This design was run with a modified .lib file in place of the original IHP SG13G2 PDK's. Gate delays, capacitances and power were changed (see the excerpt below), so these are not the results of the original IHP SG13G2. The PDK's .lef, .gds and wire RC files are unchanged.

===== src/rtl/mandelbrot_frame_engine.sv =====
// Raster-scan Mandelbrot frame generator with a recirculating PIPE_DEPTH-slot ring.
// Optional build macro MANDEL_STATS_EN enables the frame_cycles / maxed_pixels counters.
module mandelbrot_frame_engine #(
    parameter int H_RES       = 32,
    parameter int V_RES       = 16,
    parameter int ADDR_WIDTH  = 9,
    parameter int ITER_WIDTH  = 8,
    parameter int COORD_WIDTH = 18,
    parameter int FRAC_BITS   = 13,
    parameter int PIPE_DEPTH  = 4
) (
    input  logic                          clk,
    input  logic                          rst_n,
    input  logic                          start,
    input  logic [ITER_WIDTH-1:0]         max_iter,
    input  logic signed [COORD_WIDTH-1:0] re_origin,
    input  logic signed [COORD_WIDTH-1:0] im_origin,
    input  logic signed [COORD_WIDTH-1:0] re_step,
    input  logic signed [COORD_WIDTH-1:0] im_step,
    output logic                          busy,
    output logic                          done,
    output logic                          we,
    output logic [ADDR_WIDTH-1:0]         waddr,
    output logic [ITER_WIDTH-1:0]         wdata,
    output logic [31:0]                   frame_cycles,
    output logic [ADDR_WIDTH:0]           maxed_pixels
);
    localparam int W  = COORD_WIDTH;
    localparam int HD = PIPE_DEPTH - 1;
    localparam logic [ADDR_WIDTH:0]   NPIX   = (ADDR_WIDTH+1)'(H_RES * V_RES);
    localparam logic [ADDR_WIDTH-1:0] X_LAST = ADDR_WIDTH'(H_RES - 1);
    localparam logic signed [2*W:0]   ESC_LIMIT = (2*W+1)'(4) << (2*FRAC_BITS);

    typedef enum logic [1:0] {ST_IDLE, ST_RUN, ST_DONE} state_t;
    state_t state_reg;

    logic [ITER_WIDTH-1:0] max_iter_reg;
    logic signed [W-1:0]   re_origin_reg, re_step_reg, im_step_reg;
    logic signed [W-1:0]   pix_re_reg, pix_im_reg;
    logic [ADDR_WIDTH-1:0] pix_x_reg;
    logic [ADDR_WIDTH:0]   issued_reg;

    logic [PIPE_DEPTH-1:0] valid_reg;
    logic [ADDR_WIDTH-1:0] addr_reg [PIPE_DEPTH];
    logic signed [W-1:0]   c_re_reg [PIPE_DEPTH];
    logic signed [W-1:0]   c_im_reg [PIPE_DEPTH];
    logic signed [W-1:0]   z_re_reg [PIPE_DEPTH];
    logic signed [W-1:0]   z_im_reg [PIPE_DEPTH];
    logic [ITER_WIDTH-1:0] n_reg    [PIPE_DEPTH];

    logic signed [2*W-1:0] re_sq, im_sq, re_im;
    logic signed [2*W:0]   mag_sq;
    logic signed [W-1:0]   z_re_next, z_im_next;
    logic                  running, escaped, retire, recirc, refill;

    // Head-slot evaluation; the doubled cross product shifts by one bit less.
    assign running   = (state_reg == ST_RUN);
    assign re_sq     = z_re_reg[HD] * z_re_reg[HD];
    assign im_sq     = z_im_reg[HD] * z_im_reg[HD];
    assign re_im     = z_re_reg[HD] * z_im_reg[HD];
    assign mag_sq    = (2*W+1)'(re_sq) + (2*W+1)'(im_sq);
    assign escaped   = (mag_sq > ESC_LIMIT);
    assign z_re_next = W'(re_sq >>> FRAC_BITS) - W'(im_sq >>> FRAC_BITS) + c_re_reg[HD];
    assign z_im_next = W'(re_im >>> (FRAC_BITS - 1)) + c_im_reg[HD];
    assign retire    = valid_reg[HD] && (escaped || (n_reg[HD] == max_iter_reg));
    assign recirc    = valid_reg[HD] && !retire;
    assign refill    = running && !recirc && (issued_reg != NPIX);

    always_ff @(posedge clk or negedge rst_n) begin
        if (!rst_n) begin
            valid_reg <= '0;
            for (int i = 0; i < PIPE_DEPTH; i++) begin
                addr_reg[i] <= '0;
                c_re_reg[i] <= '0;
                c_im_reg[i] <= '0;
                z_re_reg[i] <= '0;
                z_im_reg[i] <= '0;
                n_reg[i]    <= '0;
            end
        end else begin
            for (int i = 1; i < PIPE_DEPTH; i++) begin
                valid_reg[i] <= valid_reg[i-1];
                addr_reg[i]  <= addr_reg[i-1];
                c_re_reg[i]  <= c_re_reg[i-1];
                c_im_reg[i]  <= c_im_reg[i-1];
                z_re_reg[i]  <= z_re_reg[i-1];
                z_im_reg[i]  <= z_im_reg[i-1];
                n_reg[i]     <= n_reg[i-1];
            end
            if (recirc) begin
                valid_reg[0] <= 1'b1;
                addr_reg[0]  <= addr_reg[HD];
                c_re_reg[0]  <= c_re_reg[HD];
                c_im_reg[0]  <= c_im_reg[HD];
                z_re_reg[0]  <= z_re_next;
                z_im_reg[0]  <= z_im_next;
                n_reg[0]     <= n_reg[HD] + ITER_WIDTH'(1);
            end else if (refill) begin
                valid_reg[0] <= 1'b1;
                addr_reg[0]  <= issued_reg[ADDR_WIDTH-1:0];
                c_re_reg[0]  <= pix_re_reg;
                c_im_reg[0]  <= pix_im_reg;
                z_re_reg[0]  <= '0;
                z_im_reg[0]  <= '0;
                n_reg[0]     <= '0;
            end else begin
                valid_reg[0] <= 1'b0;
            end
        end
    end

    always_ff @(posedge clk or negedge rst_n) begin
        if (!rst_n) begin
            state_reg     <= ST_IDLE;
            busy          <= 1'b0;
            done          <= 1'b0;
            we            <= 1'b0;
            waddr         <= '0;
            wdata         <= '0;
            max_iter_reg  <= '0;
            re_origin_reg <= '0;
            re_step_reg   <= '0;
            im_step_reg   <= '0;
            pix_re_reg    <= '0;
            pix_im_reg    <= '0;
            pix_x_reg     <= '0;
            issued_reg    <= '0;
        end else begin
            we   <= 1'b0;
            done <= 1'b0;
            case (state_reg)
                ST_IDLE: begin
                    if (start) begin
                        state_reg     <= ST_RUN;
                        busy          <= 1'b1;
                        max_iter_reg  <= max_iter;
                        re_origin_reg <= re_origin;
                        re_step_reg   <= re_step;
                        im_step_reg   <= im_step;
                        pix_re_reg    <= re_origin;
                        pix_im_reg    <= im_origin;
                        pix_x_reg     <= '0;
                        issued_reg    <= '0;
                    end
                end
                ST_RUN: begin
                    // A retiring slot's n equals max_iter when it hit the limit.
                    if (retire) begin
                        we    <= 1'b1;
                        waddr <= addr_reg[HD];
                        wdata <= n_reg[HD];
                    end
                    if (refill) begin
                        issued_reg <= issued_reg + 1'b1;
                        if (pix_x_reg == X_LAST) begin
                            pix_x_reg  <= '0;
                            pix_re_reg <= re_origin_reg;
                            pix_im_reg <= pix_im_reg - im_step_reg;
                        end else begin
                            pix_x_reg  <= pix_x_reg + 1'b1;
                            pix_re_reg <= pix_re_reg + re_step_reg;
                        end
                    end
                    if ((issued_reg == NPIX) && (valid_reg == '0)) begin
                        state_reg <= ST_DONE;
                        busy      <= 1'b0;
                        done      <= 1'b1;
                    end
                end
                ST_DONE: state_reg <= ST_IDLE;
                default: state_reg <= ST_IDLE;
            endcase
        end
    end

`ifdef MANDEL_STATS_EN
    logic [31:0]         frame_cycles_reg;
    logic [ADDR_WIDTH:0] maxed_pixels_reg;

    always_ff @(posedge clk or negedge rst_n) begin
        if (!rst_n) begin
            frame_cycles_reg <= '0;
            maxed_pixels_reg <= '0;
        end else if ((state_reg == ST_IDLE) && start) begin
            frame_cycles_reg <= '0;
            maxed_pixels_reg <= '0;
        end else if (running) begin
            frame_cycles_reg <= frame_cycles_reg + 32'd1;
            if (retire && !escaped)
                maxed_pixels_reg <= maxed_pixels_reg + 1'b1;
        end
    end

    assign frame_cycles = frame_cycles_reg;
    assign maxed_pixels = maxed_pixels_reg;
`else
    assign frame_cycles = '0;
    assign maxed_pixels = '0;
`endif

endmodule


===== config.mk =====
export PLATFORM = ihp-sg13g2
export DESIGN_NAME = mandelbrot_frame_engine
export DESIGN_NICKNAME = d
export VERILOG_FILES = /design/src/rtl/mandelbrot_frame_engine.sv
export SDC_FILE = /design/constraint.sdc
export NUM_CORES = 2
export LEC_CHECK = 0
export BUFFER_PORTS_ARGS = -buffer_cell sg13g2_buf_2
export CORE_MARGIN = 20
export CORE_UTILIZATION = 25
export DETAILED_ROUTE_END_ITERATION = 12
export LIB_FILES = /design/modified/sg13g2_stdcell_typ_1p20V_25C.lib
export PLACE_DENSITY_LB_ADDON = 0.15
export SLEW_MARGIN = 20
export SYNTH_ARGS = -nofsm -noshare
export SYNTH_HDL_FRONTEND = slang
export SYNTH_SLANG_ARGS = --single-unit

===== constraint.sdc =====
create_clock -name clk -period 10.7 [get_ports clk]
set_input_delay 1.07 -clock clk [delete_from_list [all_inputs] [get_ports clk]]
set_output_delay 1.07 -clock clk [all_outputs]
set_load 0.01 [all_outputs]

===== ihp-sg13g2_excerpts/config.mk =====
# From ihp-sg13g2/config.mk (excerpt)
# The design's config.mk overrides what is set with ?=.
export DONT_USE_CELLS += \
sg13g2_lgcp_1 \
sg13g2_sighold \
sg13g2_slgcp_1 \
sg13g2_dfrbp_2
export MIN_ROUTING_LAYER    ?= Metal2
export MAX_ROUTING_LAYER    ?= Metal5

===== ihp-sg13g2_excerpts/tech.lef =====
# From ihp-sg13g2/lef/sg13g2_tech.lef (excerpt)
LAYER Metal1
  TYPE ROUTING ;
  DIRECTION HORIZONTAL ;
  PITCH 0.42 ;
  WIDTH 0.16 ;
END Metal1
LAYER Metal2
  TYPE ROUTING ;
  DIRECTION VERTICAL ;
  PITCH 0.48 ;
  WIDTH 0.20 ;
END Metal2
LAYER Metal3
  TYPE ROUTING ;
  DIRECTION HORIZONTAL ;
  PITCH 0.42 ;
  WIDTH 0.20 ;
END Metal3
LAYER Metal4
  TYPE ROUTING ;
  DIRECTION VERTICAL ;
  PITCH 0.48 ;
  WIDTH 0.20 ;
END Metal4
LAYER Metal5
  TYPE ROUTING ;
  DIRECTION HORIZONTAL ;
  PITCH 0.42 ;
  WIDTH 0.20 ;
END Metal5
# From ihp-sg13g2/lef/sg13g2_stdcell.lef (excerpt)
SITE CoreSite
  CLASS CORE ;
  SIZE 0.48 BY 3.78 ;
END CoreSite

===== ihp-sg13g2_excerpts/setRC.tcl =====
# From ihp-sg13g2/setRC.tcl (excerpt)
# kohm/um and pF/um, for estimates until the routed wires are extracted.
set_layer_rc -layer Metal2 -resistance 2.53519E-03 -capacitance 1.69121E-04
set_layer_rc -layer Metal3 -resistance 1.54329E-03 -capacitance 1.82832E-04
set_layer_rc -layer Metal4 -resistance 6.31424E-04 -capacitance 1.66454E-04
set_layer_rc -layer Metal5 -resistance 6.84051E-04 -capacitance 8.57431E-05
set_wire_rc -signal -resistance 2.07259E-03 -capacitance 1.73072E-04
set_wire_rc -clock -resistance 2.48603E-03 -capacitance 1.44812E-04

===== ihp-sg13g2_excerpts/modified/cells.lib =====
/* modified .lib (not the original values) */
/* An excerpt, not the whole library; the values are the modified ones that the flow read. Cells:
   for some kinds of gate, the type with the most total area after synthesis. Some cells of the
   worst setup path after synthesis are included. Delay tables are given for some arcs of that path,
   cut to the rows and columns near its slews and loads. Of an arc's conditions, only those that set
   its delay on the path are kept. Further tables are examples, with their first few index points
   only. Other cells, attributes and tables are omitted. */
/* /design/modified/sg13g2_stdcell_typ_1p20V_25C.lib (modified) */
library (sg13g2_stdcell_typ_1p20V_25C) {
  delay_model : table_lookup;
  capacitive_load_unit (1,pf);
  leakage_power_unit : "1pW";
  time_unit : "1ns";
  voltage_unit : "1V";
  nom_voltage : 1.2;
  power_lut_template (POWER_7x7ds1) {
    variable_1 : input_transition_time;
    variable_2 : total_output_net_capacitance;
  }
  lu_table_template (TIMING_DELAY_7x7ds1) {
    variable_1 : input_net_transition;
    variable_2 : total_output_net_capacitance;
  }
  power_lut_template (passive_POWER_7x1ds1) {
    variable_1 : input_transition_time;
  }
  cell (sg13g2_a21o_1) {
    area : 12.7008;
    pin (X) {
      direction : "output";
      function : "((A1*A2)+B1)";
      timing () {
        related_pin : "A2";
        timing_sense : positive_unate;
        timing_type : combinational;
        when : "!B1";
        cell_rise (TIMING_DELAY_7x7ds1) {
          index_1 ("0.0186, 0.0966");
          index_2 ("0.001, 0.0234");
          values ( \
            "0.0753749, 0.138197", \
            "0.104941, 0.168141" \
          );
        }
      }
    }
    pin (A1) {
      direction : "input";
      capacitance : 0.00277193;
    }
    pin (A2) {
      direction : "input";
      capacitance : 0.00286349;
    }
    pin (B1) {
      direction : "input";
      capacitance : 0.00268426;
    }
  }
  cell (sg13g2_a21oi_1) {
    area : 9.072;
    cell_leakage_power : 156.833;
    pin (Y) {
      direction : "output";
      function : "!((A1*A2)+B1)";
    }
    pin (A1) {
      direction : "input";
      capacitance : 0.0030742;
    }
    pin (A2) {
      direction : "input";
      capacitance : 0.00311048;
    }
    pin (B1) {
      direction : "input";
      capacitance : 0.00293586;
    }
  }
  cell (sg13g2_and2_1) {
    area : 9.072;
    cell_leakage_power : 149.995;
    pin (X) {
      direction : "output";
      function : "(A*B)";
    }
    pin (A) {
      direction : "input";
      capacitance : 0.00345788;
    }
    pin (B) {
      direction : "input";
      capacitance : 0.00344912;
    }
  }
  cell (sg13g2_and3_2) {
    area : 12.7008;
    pin (X) {
      direction : "output";
      function : "(A*B*C)";
      timing () {
        related_pin : "A";
        timing_sense : positive_unate;
        timing_type : combinational;
        cell_rise (TIMING_DELAY_7x7ds1) {
          index_1 ("0.0186, 0.0966");
          index_2 ("0.001, 0.0468");
          values ( \
            "0.0649942, 0.116371", \
            "0.0850779, 0.136841" \
          );
        }
      }
    }
    pin (A) {
      direction : "input";
      capacitance : 0.00347407;
    }
    pin (B) {
      direction : "input";
      capacitance : 0.00343259;
    }
    pin (C) {
      direction : "input";
      capacitance : 0.00343786;
    }
  }
  cell (sg13g2_buf_1) {
    area : 7.2576;
    cell_leakage_power : 113.627;
    pin (X) {
      direction : "output";
      function : "A";
    }
    pin (A) {
      direction : "input";
      capacitance : 0.00237656;
    }
  }
  cell (sg13g2_buf_8) {
    area : 23.5872;
    pin (X) {
      direction : "output";
      function : "A";
      timing () {
        related_pin : "A";
        timing_sense : positive_unate;
        timing_type : combinational;
        cell_rise (TIMING_DELAY_7x7ds1) {
          index_1 ("0.0186, 0.0966");
          index_2 ("0.001, 0.1872");
          values ( \
            "0.039668, 0.0913848", \
            "0.0665117, 0.119063" \
          );
        }
      }
    }
    pin (A) {
      direction : "input";
      capacitance : 0.00899407;
    }
  }
  cell (sg13g2_dfrbpq_1) {
    area : 48.9888;
    cell_leakage_power : 765.774;
    pin (Q) {
      direction : "output";
      function : "IQ";
      timing () {
        related_pin : "CLK";
        timing_sense : non_unate;
        timing_type : rising_edge;
        cell_rise (TIMING_DELAY_7x7ds1) {
          index_1 ("0.0186, 0.0966");
          index_2 ("0.001, 0.0234");
          values ( \
            "0.146933, 0.208263", \
            "0.18225, 0.24412" \
          );
        }
      }
    }
    pin (CLK) {
      direction : "input";
      capacitance : 0.00265889;
      internal_power () {
        rise_power (passive_POWER_7x1ds1) {
          index_1 ("0.0186, 0.0966");
          values ( \
            "0.0110468, 0.0106605" \
          );
        }
      }
    }
    pin (D) {
      direction : "input";
      capacitance : 0.00136284;
    }
    pin (RESET_B) {
      direction : "input";
      capacitance : 0.00488319;
    }
    ff (IQ,IQN) {
      clear : "RESET_B'";
      clocked_on : "CLK";
      next_state : "D";
    }
  }
  cell (sg13g2_inv_1) {
    area : 5.4432;
    cell_leakage_power : 95.1348;
    pin (Y) {
      direction : "output";
      function : "!(A)";
      timing () {
        related_pin : "A";
        timing_sense : negative_unate;
        timing_type : combinational;
        cell_rise (TIMING_DELAY_7x7ds1) {
          index_1 ("0.0186, 0.0966, 0.174");
          index_2 ("0.001, 0.0234, 0.039");
          values ( \
            "0.0160405, 0.0662196, 0.0999469", \
            "0.0310701, 0.0993556, 0.134427", \
            "0.0385783, 0.125603, 0.164765" \
          );
        }
      }
    }
    pin (A) {
      direction : "input";
      capacitance : 0.00341227;
    }
  }
  cell (sg13g2_mux2_1) {
    area : 18.144;
    cell_leakage_power : 187.218;
    pin (X) {
      direction : "output";
      function : "(!S*A0)+(S*A1)";
      timing () {
        related_pin : "S";
        timing_sense : negative_unate;
        timing_type : combinational;
        when : "(A0 * !A1)";
        cell_fall (TIMING_DELAY_7x7ds1) {
          index_1 ("0.0186, 0.0966, 0.174");
          index_2 ("0.001, 0.0234");
          values ( \
            "0.0956388, 0.141232", \
            "0.118674, 0.164218", \
            "0.133354, 0.178816" \
          );
        }
      }
    }
    pin (A0) {
      direction : "input";
      capacitance : 0.00283616;
    }
    pin (A1) {
      direction : "input";
      capacitance : 0.0029423;
    }
    pin (S) {
      direction : "input";
      capacitance : 0.00515132;
    }
  }
  cell (sg13g2_nand2_1) {
    area : 7.2576;
    cell_leakage_power : 86.1203;
    pin (Y) {
      direction : "output";
      function : "!(A*B)";
      timing () {
        related_pin : "A";
        timing_sense : negative_unate;
        timing_type : combinational;
        cell_rise (TIMING_DELAY_7x7ds1) {
          index_1 ("0.0186, 0.0966");
          index_2 ("0.001, 0.0234");
          values ( \
            "0.0134036, 0.0512476", \
            "0.0257863, 0.0764127" \
          );
        }
      }
    }
    pin (A) {
      direction : "input";
      capacitance : 0.00291479;
    }
    pin (B) {
      direction : "input";
      capacitance : 0.0030079;
    }
  }
  cell (sg13g2_nor2_1) {
    area : 7.2576;
    cell_leakage_power : 121.898;
    pin (Y) {
      direction : "output";
      function : "!(A+B)";
    }
    pin (A) {
      direction : "input";
      capacitance : 0.00316231;
    }
    pin (B) {
      direction : "input";
      capacitance : 0.00303582;
    }
  }
  cell (sg13g2_nor3_1) {
    area : 9.072;
    pin (Y) {
      direction : "output";
      function : "!(A+B+C)";
      timing () {
        related_pin : "B";
        timing_sense : negative_unate;
        timing_type : combinational;
        cell_fall (TIMING_DELAY_7x7ds1) {
          index_1 ("0.0186, 0.0966");
          index_2 ("0.001, 0.0234, 0.039");
          values ( \
            "0.0238034, 0.0668253, 0.0958366", \
            "0.0483114, 0.107371, 0.138523" \
          );
        }
      }
    }
    pin (A) {
      direction : "input";
      capacitance : 0.00313142;
    }
    pin (B) {
      direction : "input";
      capacitance : 0.00314315;
    }
    pin (C) {
      direction : "input";
      capacitance : 0.00301471;
    }
  }
  cell (sg13g2_o21ai_1) {
    area : 9.072;
    cell_leakage_power : 103.845;
    pin (Y) {
      direction : "output";
      function : "!((A1+A2)*B1)";
      timing () {
        related_pin : "A2";
        timing_sense : negative_unate;
        timing_type : combinational;
        cell_rise (TIMING_DELAY_7x7ds1) {
          index_1 ("0.0186, 0.0966, 0.174");
          index_2 ("0.001, 0.0234");
          values ( \
            "0.0298267, 0.110346", \
            "0.0448277, 0.128516", \
            "0.0553564, 0.146265" \
          );
        }
      }
      internal_power () {
        related_pin : "B1";
        rise_power (POWER_7x7ds1) {
          index_1 ("0.0186, 0.0966");
          index_2 ("0.001, 0.0234");
          values ( \
            "0.00255469, 0.00332939", \
            "0.00232333, 0.00297335" \
          );
        }
      }
    }
    pin (A1) {
      direction : "input";
      capacitance : 0.00418072;
    }
    pin (A2) {
      direction : "input";
      capacitance : 0.00414234;
    }
    pin (B1) {
      direction : "input";
      capacitance : 0.00397994;
    }
  }
  cell (sg13g2_or2_1) {
    area : 9.072;
    cell_leakage_power : 139.023;
    pin (X) {
      direction : "output";
      function : "(A+B)";
    }
    pin (A) {
      direction : "input";
      capacitance : 0.00298719;
    }
    pin (B) {
      direction : "input";
      capacitance : 0.00277952;
    }
  }
  cell (sg13g2_or4_1) {
    area : 14.5152;
    pin (X) {
      direction : "output";
      function : "(A+B+C+D)";
      timing () {
        related_pin : "A";
        timing_sense : positive_unate;
        timing_type : combinational;
        cell_fall (TIMING_DELAY_7x7ds1) {
          index_1 ("0.0186, 0.0966");
          index_2 ("0.001, 0.0234");
          values ( \
            "0.134154, 0.19677", \
            "0.153007, 0.215608" \
          );
        }
      }
    }
    pin (A) {
      direction : "input";
      capacitance : 0.0031313;
    }
    pin (B) {
      direction : "input";
      capacitance : 0.00302155;
    }
    pin (C) {
      direction : "input";
      capacitance : 0.00298191;
    }
    pin (D) {
      direction : "input";
      capacitance : 0.00288257;
    }
  }
  cell (sg13g2_tielo) {
    area : 7.2576;
    cell_leakage_power : 50.9062;
    pin (L_LO) {
      direction : "output";
      function : "0";
    }
  }
  cell (sg13g2_xnor2_1) {
    area : 14.5152;
    cell_leakage_power : 188.924;
    pin (Y) {
      direction : "output";
      function : "!(A^B)";
      internal_power () {
        related_pin : "B";
        rise_power (POWER_7x7ds1) {
          index_1 ("0.0186, 0.0966");
          index_2 ("0.001, 0.0234, 0.039");
          values ( \
            "0.0128865, 0.012833, 0.0125406", \
            "0.0123403, 0.0125957, 0.0125336" \
          );
        }
      }
    }
    pin (A) {
      direction : "input";
      capacitance : 0.00674615;
    }
    pin (B) {
      direction : "input";
      capacitance : 0.00610597;
    }
  }
  cell (sg13g2_xor2_1) {
    area : 14.5152;
    pin (X) {
      direction : "output";
      function : "(A^B)";
      timing () {
        related_pin : "B";
        timing_sense : positive_unate;
        timing_type : combinational;
        when : "!A";
        cell_rise (TIMING_DELAY_7x7ds1) {
          index_1 ("0.0966, 0.174");
          index_2 ("0.001, 0.0234, 0.039");
          values ( \
            "0.0679526, 0.151575, 0.208934", \
            "0.0815795, 0.165251, 0.222602" \
          );
        }
      }
    }
    pin (A) {
      direction : "input";
      capacitance : 0.00689432;
    }
    pin (B) {
      direction : "input";
      capacitance : 0.00616273;
    }
  }
}

Results with the modified .lib:
Word level (Yosys, flattened, before mapping)
Index checks and enable logic that the tools add are counted.
{"block": "op_classes", "n_addsub": 9, "n_eq_ne": 9, "multipliers": 3, "order_cmp": 1, "muxes": 38, "n_reduce_logical": 18}
{"op": "18-bit 2-to-1 mux", "n": 13}
{"op": "18-bit by 18-bit multiplier with 36-bit output", "n": 2}
{"op": "18-bit one-hot mux with 2 select lines", "n": 2}
{"op": "18-bit adder", "n": 3}
{"op": "9-bit 2-to-1 mux", "n": 5}
{"op": "36-bit by 36-bit adder with 37-bit output", "n": 1}
{"op": "37-bit by 30-bit > comparator with 1-bit output (second input constant)", "n": 1}
{"op": "18-bit subtractor", "n": 2}
{"op": "18-bit by 18-bit multiplier with 30-bit output", "n": 1}
{"op": "10-bit 2-to-1 mux", "n": 2}
{"op": "10-bit one-hot mux with 2 select lines", "n": 1}
{"op": "9-bit one-hot mux with 2 select lines", "n": 1}
{"op": "8-bit 2-to-1 mux", "n": 2}
{"op": "10-bit by 1-bit adder with 10-bit output (second input constant)", "n": 1}
{"op": "10-bit equality test (second input constant)", "n": 1}
{"op": "10-bit != test (second input constant)", "n": 1}
{"op": "9-bit by 1-bit adder with 9-bit output (second input constant)", "n": 1}
{"op": "9-bit by 5-bit equality test with 1-bit output (second input constant)", "n": 1}
{"op": "8-bit by 1-bit adder with 8-bit output (second input constant)", "n": 1}
{"op": "8-bit equality test", "n": 1}
{"op": "1-bit 2-to-1 mux", "n": 8}
{"op": "2-bit by 1-bit != test with 1-bit output (second input constant)", "n": 3}
{"op": "2-bit AND reduction", "n": 3}
{"op": "3-bit AND reduction", "n": 2}
{"op": "12 further kinds", "n": 19}
{"block": "totals", "register_bits": 499}

Logic depth before layout (Yosys ltp)
{"block": "depth", "ltp_word": 12, "depth_mapped": 56}

Least setup slack after synthesis
OpenSTA, ideal clock, no wires.
{"block": "synth_path", "path_kind": "reg-to-reg", "from": "reg z_re_reg[7] in the netlist's numbering", "to": "reg pix_x_reg[8]", "required_ps": 10591, "path_buffers": 13, "period_less_slack_ps": 4002, "path_stages_with_launch": 50, "setup_slack_ps": 6698, "arrival_time_ps": 3893, "path_cell_list": "dfrbpq_1 > buf_8 > buf_8 > buf_8 > a22oi_1 > o21ai_1 > buf_2 > mux2_1 > a221oi_1 > xor2_1 > xnor2_1 > buf_2 > a221oi_1 > xnor2_1 > xor2_1 > xnor2_1 > xnor2_1 > or4_1 > [14 not listed] > a221oi_1 > buf_2 > nor3_1 > a21oi_2 > o21ai_1 > xnor2_1 > or4_1 > nor2_1 > nor3_1 > o21ai_1 > and3_2 > buf_8 > nor2_2 > buf_8 > nor2_2 > buf_8 > a21o_1 > a21o_1"}
{"block": "synth_via", "elab_chain_len": 12}
{"item": "start, declared", "line_no": "47", "text": "logic signed [W-1:0] z_re_reg [PIPE_DEPTH];"}
{"item": "start signal, assigned by index", "line_no": "86", "text": "z_re_reg[i] <= z_re_reg[i-1];"}
{"item": "18-bit by 18-bit multiplier with 36-bit output", "line_no": "58", "text": "assign re_sq = z_re_reg[HD] * z_re_reg[HD];"}
{"item": "36-bit by 36-bit adder with 37-bit output", "line_no": "61", "text": "assign mag_sq = (2*W+1)'(re_sq) + (2*W+1)'(im_sq);"}
{"item": "37-bit by 30-bit > comparator with 1-bit output", "line_no": "62", "text": "assign escaped = (mag_sq > ESC_LIMIT);"}
{"item": "1-bit logical OR", "line_no": "65", "text": "assign retire = valid_reg[HD] && (escaped || (n_reg[HD] == max_iter_reg));"}
{"item": "1-bit logical AND", "line_no": "65"}
{"item": "1-bit logical NOT", "line_no": "66", "text": "assign recirc = valid_reg[HD] && !retire;"}
{"item": "1-bit logical AND", "line_no": "66"}
{"item": "1-bit logical NOT", "line_no": "67", "text": "assign refill = running && !recirc && (issued_reg != NPIX);"}
{"item": "1-bit logical AND (2 in a row)", "line_no": "67"}
{"item": "2-bit by 1-bit != test with 1-bit output (no line)"}
{"item": "3-bit AND reduction (no line)"}
{"item": "end signal, assigned", "line_no": "160", "text": "pix_x_reg <= pix_x_reg + 1'b1;"}
{"item": "end, declared", "line_no": "40", "text": "logic [ADDR_WIDTH-1:0] pix_x_reg;"}
No other way between the ends.
A chain may end at the register's enable or synchronous reset.

Worst setup path in the final report
{"block": "layout_path", "from": "reg z_re_reg[0] in the netlist's numbering", "to": "reg z_re_reg[71] in the netlist's numbering"}
{"block": "layout_via", "elab_chain_len": 11, "word_cells_on_any_way": 14}
{"item": "18-bit by 18-bit multiplier with 36-bit output *", "line_no": "58"}
{"item": "36-bit by 36-bit adder with 37-bit output", "line_no": "61"}
{"item": "37-bit by 30-bit > comparator with 1-bit output", "line_no": "62"}
{"item": "1-bit logical OR", "line_no": "65"}
{"item": "1-bit logical AND", "line_no": "65"}
{"item": "1-bit logical NOT", "line_no": "66"}
{"item": "1-bit logical AND", "line_no": "66"}
{"item": "1-bit logical NOT", "line_no": "67"}
{"item": "1-bit logical AND (2 in a row)", "line_no": "67"}
{"item": "2-bit nonzero test (no line)"}
Mark *: on every way between the ends. The rest lies on a longest branch, timed or not.

Cells and area after synthesis, for the excerpt's cell types
{"cell_type": "dfrbpq_1", "n": 499, "total_area_um2": 24445.4}
{"cell_type": "xnor2_1", "n": 1338, "total_area_um2": 19421.3}
{"cell_type": "o21ai_1", "n": 1131, "total_area_um2": 10260.4}
{"cell_type": "nand2_1", "n": 1399, "total_area_um2": 10153.4}
{"cell_type": "xor2_1", "n": 482, "total_area_um2": 6996.3}
{"cell_type": "a21oi_1", "n": 686, "total_area_um2": 6223.4}
{"cell_type": "nor2_1", "n": 826, "total_area_um2": 5994.8}
{"cell_type": "buf_1", "n": 673, "total_area_um2": 4884.4}
{"cell_type": "mux2_1", "n": 204, "total_area_um2": 3701.4}
{"cell_type": "buf_8", "n": 144, "total_area_um2": 3396.6}
{"cell_type": "a21o_1", "n": 230, "total_area_um2": 2921.2}
{"cell_type": "and2_1", "n": 269, "total_area_um2": 2440.4}
{"cell_type": "or2_1", "n": 183, "total_area_um2": 1660.2}
{"cell_type": "inv_1", "n": 287, "total_area_um2": 1562.2}
{"cell_type": "nor3_1", "n": 168, "total_area_um2": 1524.1}
{"cell_type": "or4_1", "n": 10, "total_area_um2": 145.2}
{"cell_type": "and3_2", "n": 1, "total_area_um2": 12.7}
{"cell_type": "tielo", "n": 1, "total_area_um2": 7.3}
{"cell_type": "types not in the excerpt (22)", "n": 1675, "total_area_um2": 18067.9}
{"cell_type": "total", "n": 10206, "total_area_um2": 123818.4}

Slew, load and delay along the worst setup path after synthesis
OpenSTA, ideal clock, no wires.
{"block": "synth_launch", "path_kind": "reg-to-reg", "launch_clock_arrival_ns": 0.0000}
{"cell_type": "dfrbpq_1", "pins": "CLK to Q", "edge_in_out": "rise to rise", "in_slew_ns": 0.0000, "load_pF": 0.0091, "cell_delay_ns": 0.1608, "t_out_ns": 0.1608}
{"cell_type": "buf_8", "pins": "A to X", "edge_in_out": "rise to rise", "in_slew_ns": 0.0455, "load_pF": 0.0156, "cell_delay_ns": 0.0530, "t_out_ns": 0.2138}
{"cell_type": "buf_8", "pins": "A to X", "edge_in_out": "rise to rise", "in_slew_ns": 0.0161, "load_pF": 0.0353, "cell_delay_ns": 0.0483, "t_out_ns": 0.2621}
{"cell_type": "buf_8", "pins": "A to X", "edge_in_out": "rise to rise", "in_slew_ns": 0.0219, "load_pF": 0.0376, "cell_delay_ns": 0.0510, "t_out_ns": 0.3131}
{"cell_type": "a22oi_1", "pins": "B2 to Y", "edge_in_out": "rise to fall", "in_slew_ns": 0.0229, "load_pF": 0.0041, "cell_delay_ns": 0.0436, "t_out_ns": 0.3566}
{"cell_type": "o21ai_1", "pins": "A1 to Y", "edge_in_out": "fall to rise", "in_slew_ns": 0.0451, "load_pF": 0.0028, "cell_delay_ns": 0.0455, "t_out_ns": 0.4021}
{"cell_type": "buf_2", "pins": "A to X", "edge_in_out": "rise to rise", "in_slew_ns": 0.0345, "load_pF": 0.0424, "cell_delay_ns": 0.0903, "t_out_ns": 0.4925}
{"cell_type": "mux2_1", "pins": "S to X", "edge_in_out": "rise to fall", "in_slew_ns": 0.0679, "load_pF": 0.0030, "cell_delay_ns": 0.1143, "t_out_ns": 0.6068}
{"cell_type": "a221oi_1", "pins": "A2 to Y", "edge_in_out": "fall to rise", "in_slew_ns": 0.0244, "load_pF": 0.0063, "cell_delay_ns": 0.1493, "t_out_ns": 0.7561}
{"cell_type": "xor2_1", "pins": "B to X", "edge_in_out": "rise to rise", "in_slew_ns": 0.1312, "load_pF": 0.0131, "cell_delay_ns": 0.1191, "t_out_ns": 0.8752}
{"cell_type": "xnor2_1", "pins": "A to Y", "edge_in_out": "rise to fall", "in_slew_ns": 0.0871, "load_pF": 0.0027, "cell_delay_ns": 0.0521, "t_out_ns": 0.9273}
{"cell_type": "buf_2", "pins": "A to X", "edge_in_out": "fall to fall", "in_slew_ns": 0.0273, "load_pF": 0.0240, "cell_delay_ns": 0.0682, "t_out_ns": 0.9955}
{"cell_type": "[26 not listed]"}
{"cell_type": "or4_1", "pins": "A to X", "edge_in_out": "fall to fall", "in_slew_ns": 0.0288, "load_pF": 0.0088, "cell_delay_ns": 0.1584, "t_out_ns": 3.2724}
{"cell_type": "nor2_1", "pins": "A to Y", "edge_in_out": "fall to rise", "in_slew_ns": 0.0436, "load_pF": 0.0031, "cell_delay_ns": 0.0542, "t_out_ns": 3.3266}
{"cell_type": "nor3_1", "pins": "B to Y", "edge_in_out": "rise to fall", "in_slew_ns": 0.0409, "load_pF": 0.0039, "cell_delay_ns": 0.0370, "t_out_ns": 3.3636}
{"cell_type": "o21ai_1", "pins": "A2 to Y", "edge_in_out": "fall to rise", "in_slew_ns": 0.0272, "load_pF": 0.0095, "cell_delay_ns": 0.0620, "t_out_ns": 3.4256}
{"cell_type": "and3_2", "pins": "A to X", "edge_in_out": "rise to rise", "in_slew_ns": 0.0659, "load_pF": 0.0091, "cell_delay_ns": 0.0863, "t_out_ns": 3.5120}
{"cell_type": "buf_8", "pins": "A to X", "edge_in_out": "rise to rise", "in_slew_ns": 0.0268, "load_pF": 0.0224, "cell_delay_ns": 0.0484, "t_out_ns": 3.5604}
{"cell_type": "nor2_2", "pins": "A to Y", "edge_in_out": "rise to fall", "in_slew_ns": 0.0178, "load_pF": 0.0088, "cell_delay_ns": 0.0286, "t_out_ns": 3.5890}
{"cell_type": "buf_8", "pins": "A to X", "edge_in_out": "fall to fall", "in_slew_ns": 0.0219, "load_pF": 0.0316, "cell_delay_ns": 0.0535, "t_out_ns": 3.6425}
{"cell_type": "nor2_2", "pins": "B to Y", "edge_in_out": "fall to rise", "in_slew_ns": 0.0195, "load_pF": 0.0091, "cell_delay_ns": 0.0489, "t_out_ns": 3.6914}
{"cell_type": "buf_8", "pins": "A to X", "edge_in_out": "rise to rise", "in_slew_ns": 0.0491, "load_pF": 0.0571, "cell_delay_ns": 0.0658, "t_out_ns": 3.7572}
{"cell_type": "a21o_1", "pins": "B1 to X", "edge_in_out": "rise to rise", "in_slew_ns": 0.0303, "load_pF": 0.0029, "cell_delay_ns": 0.0566, "t_out_ns": 3.8138}
{"cell_type": "a21o_1", "pins": "A2 to X", "edge_in_out": "rise to rise", "in_slew_ns": 0.0255, "load_pF": 0.0014, "cell_delay_ns": 0.0790, "t_out_ns": 3.8928}
{"block": "synth_capture", "arrival_time_ns": 3.8928, "required_ns": 10.5912, "setup_slack_ns": 6.6984}

Results with the modified .lib:
==> run summary <==
0 antenna diodes ended up in the layout. Once placement finished, the instance area stood at 118,000 um2. Overall die area: 553,000 um2. The number of global-route vias before repair was 64,600. On the worst path, the slowest cell contributes a delay of 0.37 ns. The first detailed-routing pass ran for 5 iterations. Clock tree root driver cell: sg13g2_buf_16. The floorplan step set the die height to 744 um. Setup repair after global routing left no endpoint under its margin.

The detailed router finished its first iteration with 3,278 violations. The Metal2 capacity usage during global routing came out at 16.9%. The per-cell via count in the routed design is 6.52.

After technology mapping, the gate count stands at 10,200. The run gives 0.508 as the weighted congestion reported at the end of routability-driven placement. The synthesis-to-layout area growth works out to -1.37%.

The detail route stage leaves a number of antenna-violating nets equal to 0. The class of the most critical hold timing path was flop to flop. The final total power was 13.3 mW; the final period utilization was 54.7%.

The number of buffers between clock root and the deepest sink is 3. For the internal reg-to-reg setup slack, the log shows 4.85 ns. The kind of cell adding the most delay to the critical path was compound AO/OA/AOI/OAI gates. In the final layout, the share of cells above drive strength 1 is 2.53%. The worst hold path begins at z_re_reg[33]. Cell internal power was estimated by the tool at 8.36 mW. The post-layout instance area was 122,000 um2; the count of pins on the block boundary was 145.

Share of Yosys cell area claimed by the top area cell type: 19.7%. On the final layout, the worst clock skew is 0.0604 ns. Post-route worst hold slack: 0.134 ns.

The max-cap check violation count is 0, and the Yosys warning count is 1. Number of hold-slack violations in the final timing report: 0. The cell area that synthesis handed to floorplanning was 124,000 um2. The slowest stage of the critical path is the sg13g2_a221oi_1 cell. The tools report the critical path launch point as z_re_reg[0]. The run finished, with violations left.

The overflow left after global routing came out at 0. The clock drives 499 sinks. Once the floorplan was initialized, standard cells occupied 25.2% of the core.

At the pin with the least slew margin, the transition time is 0.743 ns. The share of total power dissipated in sequential elements is 30.4%. Die width: 744 um. TritonCTS built the clock tree.

The aggregate global-route resource usage came out at 7.42%. Setup slack at placement: 4.73 ns. Entering global routing, the biggest net connects 17 pins. The post-CTS setup repair buffer count is 0. After detailed routing, the total wire length is 330,000 um. The final reports fail on fanout limit.

The switching share of total power is 37.1%, and the area of the core is 492,000 um2. Worst max-slew margin expressed relative to the limit: 70.4%. The clock tree synthesis step divided the H-tree into 4 levels. For this floorplan the total number of well-tap instances is 0.

In the final timing run, aggregate negative setup slack is 0 ns. The worst hold path terminates at z_re_reg[15]. The via count came out at 65,200.

Initial antenna violation count: 6. The largest fanout of any net on the critical path was 8; the buffer and inverter count on the worst path was 5. The first global-routing pass estimated 483,000 um of wire. The biggest area contributor in the post-synthesis netlist is sg13g2_dfrbpq_1.

The clock-pin transition on the worst setup and hold timing paths is 0.02 ns, and the Metal4 capacity usage during global routing is 0.352%. For this design the static power due to leakage is 21,100 nW. The source of the worst register-to-register timing path was z_re_reg[0]. Number of filler cells placed in the layout: 34,800.

The tools report the total of endpoints with negative setup slack in the final report as 0. For this run, global-route usage on Metal3 was measured as 12.8%. The number of buffers inserted by port buffering is 102, and the sequential share of the synthesized area is 19.7%. For the peak supply drop, the log shows 5140 uV. Across all setup checks in the final design, the least slack found is 4.85 ns.

In this run, CTS created clock tree buffers numbering 80. The number of hold buffers added after CTS was 0. Clock latency on the worst-skew pair, taken at its later pin, is 0.28 ns. The number of max-fanout violations in the final report was 1; the data required time at the worst endpoint was 10.81 ns. Among all flip-flop cells after synthesis, the most frequent one is sg13g2_dfrbpq_1. The number of cells traversed by the worst hold path is 0.

The worst setup path is of the flop to flop kind. In this run, the clock network consumes 15.8% of the power. The tools report the count of instances resized after the clock tree is built as 0. In this run, the combinational gates consume 53.8% of the power.

After detailed routing, the number of remaining DRC violations is 0. For this design the total switching power over the nets is 4.94 mW. In this run the power density over the cells is 109 nW/um2.

By area the synthesized netlist is led by sg13g2_dfrbpq_1, sg13g2_xnor2_1, sg13g2_o21ai_1, sg13g2_nand2_1, sg13g2_xor2_1. In this run the core area contains 185 standard-cell rows. In this run, synthesis produced a sequential element count of 499. The cell that appears most often on the critical path is sg13g2_xnor2_1. The most utilized layer in the global route result is Metal2.

Counting cells, the worst reg-to-reg path comes to 42. Based on the critical path, the design can be clocked at up to 0.171 GHz. The worst setup path is captured at a flop. The average instance in the mapped netlist occupies 12.1 um2.

The HPWL reported at the end of detailed placement is 280,000 um. The worst setup path is launched from a flop. After detailed routing, the average wire length per cell comes to 33.0 um. The netlist uses 40 different library cells. Counting I/O delays and the setup requirement, the final critical path takes 5.85 ns.

The final layout contains 10,100 nets. Arrival time of data at the critical path endpoint: 5.96 ns. The worst reg2reg path endpoint is z_re_reg[71]. The max-slew violation count came out at 0.
[placed cells by master, fill, tap and decap left out, drive strengths merged, types with 49 or more instances in the layout]
| cell type | synthesis | routed |
|---|---|---|
| o21ai | 1131 | 1131 |
| xnor2 | 1338 | 1338 |
| a21o | 231 | 231 |
| dfrbpq | 499 | 499 |
| nor4 | 50 | 50 |
| nand2 | 1402 | 1402 |
| mux2 | 204 | 204 |
| and2 | 269 | 269 |
| nand3 | 238 | 238 |
| inv | 293 | 294 |
| a221oi | 115 | 115 |
| nor2b | 156 | 156 |
| or2 | 183 | 183 |
| a22oi | 238 | 238 |
| and3 | 51 | 51 |
| nand3b | 49 | 49 |
| buf | 1147 | 898 |
| nor2 | 837 | 837 |
| a21oi | 709 | 709 |
| nor3 | 179 | 179 |
| nand2b | 200 | 200 |
| xor2 | 482 | 482 |
| nand4 | 131 | 131 |
[worst max path at each step]
stage,cells after the start,endpoint
after floorplan,49,pix_x_reg[8]
after global placement,45,z_im_reg[57]
after detailed placement,46,z_im_reg[57]
after CTS,45,pix_re_reg[7]
after global routing,47,pix_re_reg[7]
final,42,z_re_reg[71]
[cells by family after synthesis]
family	after synthesis	synth area share [%]
AND/OR/NAND/NOR	3818	25.7
AO/OA/AOI/OAI	2424	19.4
XOR/XNOR	1820	21.3
buffers and inverters	1440	10.8
flip-flops	499	19.7
multiplexers	204	2.99
other	1	0.00586
[synthesized netlist by cell type (50+ instances only)]
master / instances
sg13g2_a21o_1: 230
sg13g2_buf_4: 84
sg13g2_nor3_1: 168
sg13g2_nand4_1: 131
sg13g2_and3_1: 50
sg13g2_inv_1: 287
sg13g2_a22oi_1: 238
sg13g2_buf_8: 144
sg13g2_nor2_1: 826
sg13g2_nand3_1: 238
sg13g2_nor2b_1: 152
sg13g2_xor2_1: 482
sg13g2_nand2_1: 1399
sg13g2_xnor2_1: 1338
sg13g2_o21ai_1: 1131
sg13g2_or2_1: 183
sg13g2_buf_1: 673
sg13g2_dfrbpq_1: 499
sg13g2_mux2_1: 204
sg13g2_nand2b_1: 200
sg13g2_a221oi_1: 115
sg13g2_buf_2: 244
sg13g2_a21oi_1: 686
sg13g2_and2_1: 269
[power groups by stage]
stage	clock network [mW]	registers, mW	logic, mW
2_1_floorplan	0	3.93	8.06
3_3_place_gp	0	4.06	6.86
3_5_place_dp	0	4.08	7.16
4_1_cts	2.13	4.07	7.19
5_1_grt	2.21	4.11	7.62
6_report	2.11	4.05	7.17
[per-stage QoR]
| step | cells | util (%) |
|---|---|---|
| floorplan | 10200 | - |
| global placement | 9916 | 24.1 |
| detailed placement | 9916 | 24.1 |
| CTS | 9999 | 24.8 |
| global route | 9999 | 24.8 |
| finish | 9999 | 24.8 |
[layer usage]
metal	vias to the layer above	wire length, um
Metal5	-	117
Metal4	9	12100
Metal3	1473	155000
Metal2	30200	163000
Metal1	33500	-
[cell type report]
cell class,instances,area (um2),area share (%)
clock inverter,1,7.26,0.00594
tie,42,305,0.250
timing repair buffer,816,6110,5.00
sequential,499,24400,20.0
inverter,293,1610,1.31
clock buffer,82,3700,3.03
multi-input combinational,8266,86000,70.4
Note: power is estimated with default switching activity, not from simulation.
